File: src/rtl/demux_pkg.sv
`default_nettype none
// +-----------------------------------------------------------------+
// | demux_pkg : shared constants and one-hot helper for demux_1to4  |
// | Rev 1.0                                                         |
// +-----------------------------------------------------------------+
package demux_pkg;
  localparam int SEL_W     = 2;
  localparam int NUM_LANES = 4;

  // Shift form keeps an X select visible as X rather than folding it to a lane
  function automatic logic [NUM_LANES-1:0] onehot4(input logic [SEL_W-1:0] sel);
    return 4'b0001 << sel;
  endfunction
endpackage
`default_nettype wire

File: src/rtl/demux_1to4_if.sv
`default_nettype none
// +-----------------------------------------------------------------+
// | demux_1to4_if : data/select/enable in, four lanes + strobes out |
// | Rev 1.0                                                         |
// +-----------------------------------------------------------------+
interface demux_1to4_if #(
  parameter int WIDTH = 1
);
  logic [WIDTH-1:0]   d;
  logic [1:0]         sel;
  logic               en;
  logic [4*WIDTH-1:0] y;
  logic [3:0]         y_valid;

  modport master (output d, output sel, output en, input y, input y_valid);
  modport slave  (input d, input sel, input en, output y, output y_valid);
endinterface
`default_nettype wire

File: src/rtl/demux_decode_2to4.sv
`default_nettype none
// +-----------------------------------------------------------------+
// | demux_decode_2to4 : combinational lane steering and strobe      |
// | Rev 1.0                                                         |
// +-----------------------------------------------------------------+
module demux_decode_2to4
  import demux_pkg::*;
#(
  parameter int WIDTH = 1
) (
  input  logic [WIDTH-1:0]           d,
  input  logic [SEL_W-1:0]           sel,
  output logic [NUM_LANES*WIDTH-1:0] lanes,
  output logic [NUM_LANES-1:0]       strobe
);
  assign strobe = onehot4(sel);

  for (genvar k = 0; k < NUM_LANES; k++) begin : g_lane
    assign lanes[k*WIDTH +: WIDTH] = d & {WIDTH{strobe[k]}};
  end
endmodule
`default_nettype wire

File: src/rtl/demux_1to4.sv
`default_nettype none
// +-----------------------------------------------------------------+
// | demux_1to4 : 1-to-4 demux with per-lane valid, optional flop    |
// | Rev 1.0                                                         |
// +-----------------------------------------------------------------+
module demux_1to4
  import demux_pkg::*;
#(
  parameter int WIDTH      = 1,
  parameter bit REGISTERED = 1'b1
) (
  input  logic         clk,
  input  logic         rst_n,
  demux_1to4_if.slave  bus
);
  logic [NUM_LANES*WIDTH-1:0] w_lanes;
  logic [NUM_LANES-1:0]       w_strobe;

  demux_decode_2to4 #(.WIDTH(WIDTH)) u_decode (
    .d      (bus.d),
    .sel    (bus.sel),
    .lanes  (w_lanes),
    .strobe (w_strobe)
  );

  if (REGISTERED) begin : g_reg
    logic [NUM_LANES*WIDTH-1:0] r_y;
    logic [NUM_LANES-1:0]       r_y_valid;

    always_ff @(posedge clk or negedge rst_n) begin
      if (!rst_n) begin
        r_y       <= '0;
        r_y_valid <= '0;
      end else if (bus.en) begin
        r_y       <= w_lanes;
        r_y_valid <= w_strobe;
      end
    end

    assign bus.y       = r_y;
    assign bus.y_valid = r_y_valid;
  end else begin : g_comb
    // Clock, reset and enable have no role on the pure combinational path
    logic unused_inputs;
    assign unused_inputs = ^{clk, rst_n, bus.en};

    assign bus.y       = w_lanes;
    assign bus.y_valid = w_strobe;
  end
endmodule
`default_nettype wire

File: src/flat_wrapper.sv
// flat-port wrapper written by rule: the top's interface ports become plain ports
module demux_1to4_flat import demux_pkg::*;
#(
  parameter int WIDTH      = 1,
  parameter bit REGISTERED = 1'b1
)
  (clk, rst_n, bus_d, bus_sel, bus_en, bus_y, bus_y_valid);
  demux_1to4_if #(.WIDTH(WIDTH)) bus_i ();
  input  logic clk;
  input  logic rst_n;
  input wire logic [$bits(bus_i.d)-1:0] bus_d;
  input wire logic [$bits(bus_i.sel)-1:0] bus_sel;
  input wire logic [$bits(bus_i.en)-1:0] bus_en;
  output wire logic [$bits(bus_i.y)-1:0] bus_y;
  output wire logic [$bits(bus_i.y_valid)-1:0] bus_y_valid;
  assign bus_i.d = bus_d;
  assign bus_i.sel = bus_sel;
  assign bus_i.en = bus_en;
  assign bus_y = bus_i.y;
  assign bus_y_valid = bus_i.y_valid;
  demux_1to4 #(.WIDTH(WIDTH), .REGISTERED(REGISTERED)) u_core (.clk(clk), .rst_n(rst_n), .bus(bus_i));
endmodule
File: config.mk
export PLATFORM = ihp-sg13g2
export DESIGN_NAME = demux_1to4_flat
export DESIGN_NICKNAME = d
export VERILOG_FILES = /design/src/rtl/demux_pkg.sv /design/src/rtl/demux_1to4_if.sv /design/src/rtl/demux_decode_2to4.sv /design/src/rtl/demux_1to4.sv /design/src/flat_wrapper.sv
export SDC_FILE = /design/constraint.sdc
export NUM_CORES = 1
export LEC_CHECK = 0
export ABC_AREA = 1
export BUFFER_PORTS_ARGS = -buffer_cell sg13g2_buf_2
export CAP_MARGIN = 10
export CORE_AREA = 18 18 81 84
export CTS_BUF_LIST = sg13g2_buf_4 sg13g2_buf_8
export DETAILED_ROUTE_END_ITERATION = 16
export DIE_AREA = 0 0 99 102
export PLACE_DENSITY_LB_ADDON = 0.25
export SKIP_LAST_GASP = 1
export SYNTH_ARGS = -nofsm -noshare
export SYNTH_HDL_FRONTEND = slang
export SYNTH_SLANG_ARGS = --single-unit
File: constraint.sdc
create_clock -name clk -period 0.8 [get_ports clk]
set_input_delay 0.12 -clock clk [delete_from_list [all_inputs] [get_ports clk]]
set_output_delay 0.12 -clock clk [all_outputs]
set_load 0.01 [all_outputs]
# After elaboration in Yosys (flattened, before gate mapping)
# Cells that the tools add are included.
dict set report totals {
  regBits 8
  inputBits 6
}
dict set report op_classes {
  shifts 1
  bitwise 4
}
# cell count
set ops {}
lappend ops {{1-bit bitwise AND} 4}
lappend ops {{1-bit by 2-bit left shift with 4-bit output (first input constant)} 1}

# Logic depth before layout (Yosys ltp)
dict set report logic_depth {
  word_depth 2
  mapped_depth 4
}

# Cells and area by module
# Synthesis repeated with hierarchy kept, for this count alone.
dict set report unflattened {
  hier_cells 48
  hier_area_um2 840.1
}
# module instances cells_per_inst area_each_um2
set by_module_without_submodules {}
lappend by_module_without_submodules {demux_1to4 1 34 704.0}
lappend by_module_without_submodules {demux_decode_2to4 1 14 136.1}

# Worst setup path after synthesis
# No wires, ideal clock.
dict set report synth_timing {
  path_kind {reg-to-reg}
  from {register u_core.bus.y_valid[0] (netlist name)}
  to {register u_core.g_reg.r_y_valid[0], in the netlist u_core.bus.y_valid[0]}
  setup_ps 123
  arrival_ps 305
  required_time_ps 677
  slack_ps 372
  path_stages_with_launch 2
  n_path_buf 0
  path_cell_list {dfrbpq_1 mux2_2}
}
# item line_no
set synth_rtl {}
lappend synth_rtl {{end signal: assignment} demux_1to4.sv:36} ;# r_y_valid <= w_strobe;
lappend synth_rtl {{end: declaration} demux_1to4.sv:28} ;# logic [NUM_LANES-1:0] r_y_valid;

# Worst setup path after layout
dict set report layout_timing {
  from {register u_core.g_reg.r_y[1], in the netlist u_core.bus.y[1]}
  to {output port bus_y[1]}
}
# item line_no
set layout_rtl {}
lappend layout_rtl {{start: declaration} demux_1to4.sv:27} ;# logic [NUM_LANES*WIDTH-1:0] r_y;
lappend layout_rtl {{start signal: assignment} demux_1to4.sv:35} ;# r_y <= w_lanes;
lappend layout_rtl {{end: declaration} flat_wrapper.sv:14} ;# output wire logic [$bits(bus_i.y)-1:0] bus_y;
# No word-level cell between the ends.

==> flow_summary_export.csv <==
group,metric,value,unit
job,maxCapViolations,0,
placed_design,place_ws,0.207,ns
sta,min_period_over_period,70.7,%
worst_setup_path,worst_r2r_startpoint,"u_core.bus.y_valid[0]",
synth,synthCells,36,
clock_tree,cts_root_buf,"buf_4",
layout,diodes,0,
power,seqPwrFrac,65.9,%
clock_tree,hold_buffers,0,
grt,grt.overflow.total,0,
drt,wl_per_cell,24.2,microns
power,ir_drop,2.54,mV
clock_tree,htreeDepth,1,
clock_tree,cts_resized,0,
sta,drv_fanout,0,
grt,grt_pass1_vias,302,
power,power_density,1130,nW/um^2
power,netSwitchingFraction,15.6,%
die,die_w,99,microns
die,floorplan.die_area,10100,sq um
die,rows,17,
sta,fin_ws,0.234,ns
layout,syn_to_final_growth,26.1,%
layout,fin_area,780,sq um
clock_tree,cts_tree,"built",
layout,fill_cells,301,
power,p_leak,202,nW
drt,drt-initial-drc-count,8,
sta,post-route-min-period,0.566,ns
placed_design,place_area,737,sq um
worst_setup_path,crit_path_cell_trace,"buf_2",
layout,drive_gt1_share,34.6,%
grt,grt_max_degree,9,
drt,avgViaCountPerCell,5.13,
sta,fmax,1770,MHz
drt,ant_nets,0,
grt,grt_pass1_wl,2100,microns
clock_tree,cts_sinks,8,
synth,yosysMostFrequentCell,"nand2_1",
sta,slew_violations,0,
worst_setup_path,critPathTopFamily,"flip-flops",
power,p_int,743,uW
placed_design,port_buffers,13,
synth,synth_largest_area_cell,"dfrbpq_1",
worst_hold_path,min_path_cells,2,
synth,synthesis.nets,42,
synth,ys_warn_count,1,
worst_setup_path,start_kind,"flop",
sta,rsz0062_at_grt,"false",
grt,globalRouteTotalUtil,2.09,%
clock_tree,cts_buffers,3,
placed_design,dp_hpwl,1010,microns
synth,synth_top_area_share,63.3,%
synth,synth_seq_area_share,63.3,%
layout,stdcell_count,52,
sta,max_slew.worst_pin.slew,0.141,ns
worst_setup_path,crit_arrival,0.45,ns
die,start_util,15.4,%
status,status,"completed",
synth,netlist_top_cells_area,"dfrbpq_1 (63%), nand2_1 (18%), nor2b_1 (4.4%), o21ai_1 (4.4%), mux2_2 (3.2%)",
power,finalPower,880,uW
worst_setup_path,critical_path_class,"flop to output pin",
placed_design,gp_congestion,0.469,
worst_hold_path,hp-class,"input port to flop",
drt,drtPass1Iterations,3,
clock_tree,cts_buffer_depth,2,
sta,fin_tns_setup,0,ns
drt,wl,1260,microns
sta,setup_violations,0,
power,p_switching,137,uW
synth,avgSynthCellArea,17.2,sq um
worst_setup_path,reg2reg_depth,1,
die,coreArea,4010,sq um
worst_hold_path,min_to,"u_core.bus.y_valid[2]",
synth,synth_seq_cells,8,
die,die_h,102,microns
synth,netlist-cell-type-count,9,
power,pwr-share-comb,8.0,%
placed_design,dpl.cell_count,49,
clock_tree,clk_latency,0.16,ns
sta,relSlewSlack,94.4,%
worst_setup_path,cpMaxStageDelayCell,"dfrbpq_1",
worst_setup_path,reg2reg_slack,0.38,ns
worst_setup_path,r2r_end,"u_core.bus.y_valid[0]",
sta,clock_skew,0,ns
power,clkPwrFrac,26.0,%
layout,num-nets-final,60,
synth,synth_ff_type,"dfrbpq_1",
worst_setup_path,cpPeakStageDelay,0.19,ns
worst_setup_path,worstPathRequired,0.68,ns
die,pin_count,14,
sta,hold_violations,0,
clock_tree,cts_setup_buffers,0,
grt,antenna_found_initial,0,
clock_tree,path_clk_slew,0.04,ns
worst_setup_path,cp-end-kind,"output pin",
worst_hold_path,min_from,"bus_sel[0]",
die,taps,0,
worst_setup_path,crit_buf_inv,1,
drt,via_count,267,
synth,netlist_area,619,sq um
worst_setup_path,cp_max_fo,2,
drt,drc,0,
synth,synth_common_cells,"nand2_1 (15), dfrbpq_1 (8), inv_1 (3), nor2b_1 (3), o21ai_1 (3)",
-- flip-flops by register name, indices dropped and copies added, names as in the netlist --
| register | cells |
|---|---|
| u_core.bus.y_valid | 4 |
| u_core.bus.y | 4 |
-- per-stage QoR --
step                      hold WS [ns]  utilization (%)
after floorplan                  0.201                -
after global placement           0.279             18.4
after detailed placement         0.285             18.4
after CTS                        0.123             19.5
after global routing             0.124             19.5
final                            0.126             19.5
-- per-layer routing --
layer   track usage (%)  wire (microns)  up-vias
Metal5                0               0        -
Metal4                0               0        0
Metal3             3.98             652        0
Metal2             4.37             605      115
Metal1                -               -      152
-- logic make-up after synthesis --
kind of cell / synth area share [%]
AOI/OAI and AO/OA: 4.40
DFF: 63.3
buffers and inverters: 2.64
muxes: 3.23
and+or+nand+nor: 26.4
-- layout by cell type, fill, tap and decap left out --
master | netlist | layout
buf_4 | 0 | 3
nand2_1 | 15 | 15
nor2_1 | 1 | 1
nor2b_1 | 3 | 3
buf_2 | 0 | 13
nand2_2 | 1 | 1
mux2_2 | 1 | 1
o21ai_1 | 3 | 3
dfrbpq_1 | 8 | 8
nand3_1 | 1 | 1
inv_1 | 3 | 3
-- cell type report --
type,instances,area (sq um),area share [%]
timing repair buffer,13,118,15.1
clock buffer,3,43.5,5.58
sequential,8,392,50.2
inverter,3,16.3,2.09
multi-input combinational,25,210,27.0
-- power by group through the flow --
| stage | Clock (mW) | Sequential [mW] | Combinational, mW |
|---|---|---|---|
| after detailed placement | 0 | 0.586 | 0.0730 |
| after floorplan | 0 | 0.591 | 0.0231 |
| after global routing | 0.258 | 0.582 | 0.0808 |
| after global placement | 0 | 0.585 | 0.0748 |
| after CTS | 0.235 | 0.580 | 0.0737 |
| final | 0.229 | 0.580 | 0.0705 |
-- how the worst max path moves through the flow --
stage	startpoint	end	slack, ns	depth (start not counted)
floorplan	bus_sel[0]	u_core.bus.y[2]	0.37	4
global placement	bus_en	u_core.bus.y_valid[3]	0.19	4
detailed placement	bus_en	u_core.bus.y_valid[1]	0.21	4
CTS	u_core.bus.y[1]	bus_y[1]	0.23	1
global route	u_core.bus.y[1]	bus_y[1]	0.20	1
finish	u_core.bus.y[1]	bus_y[1]	0.23	1
Note: power is estimated with default switching activity, not from simulation.
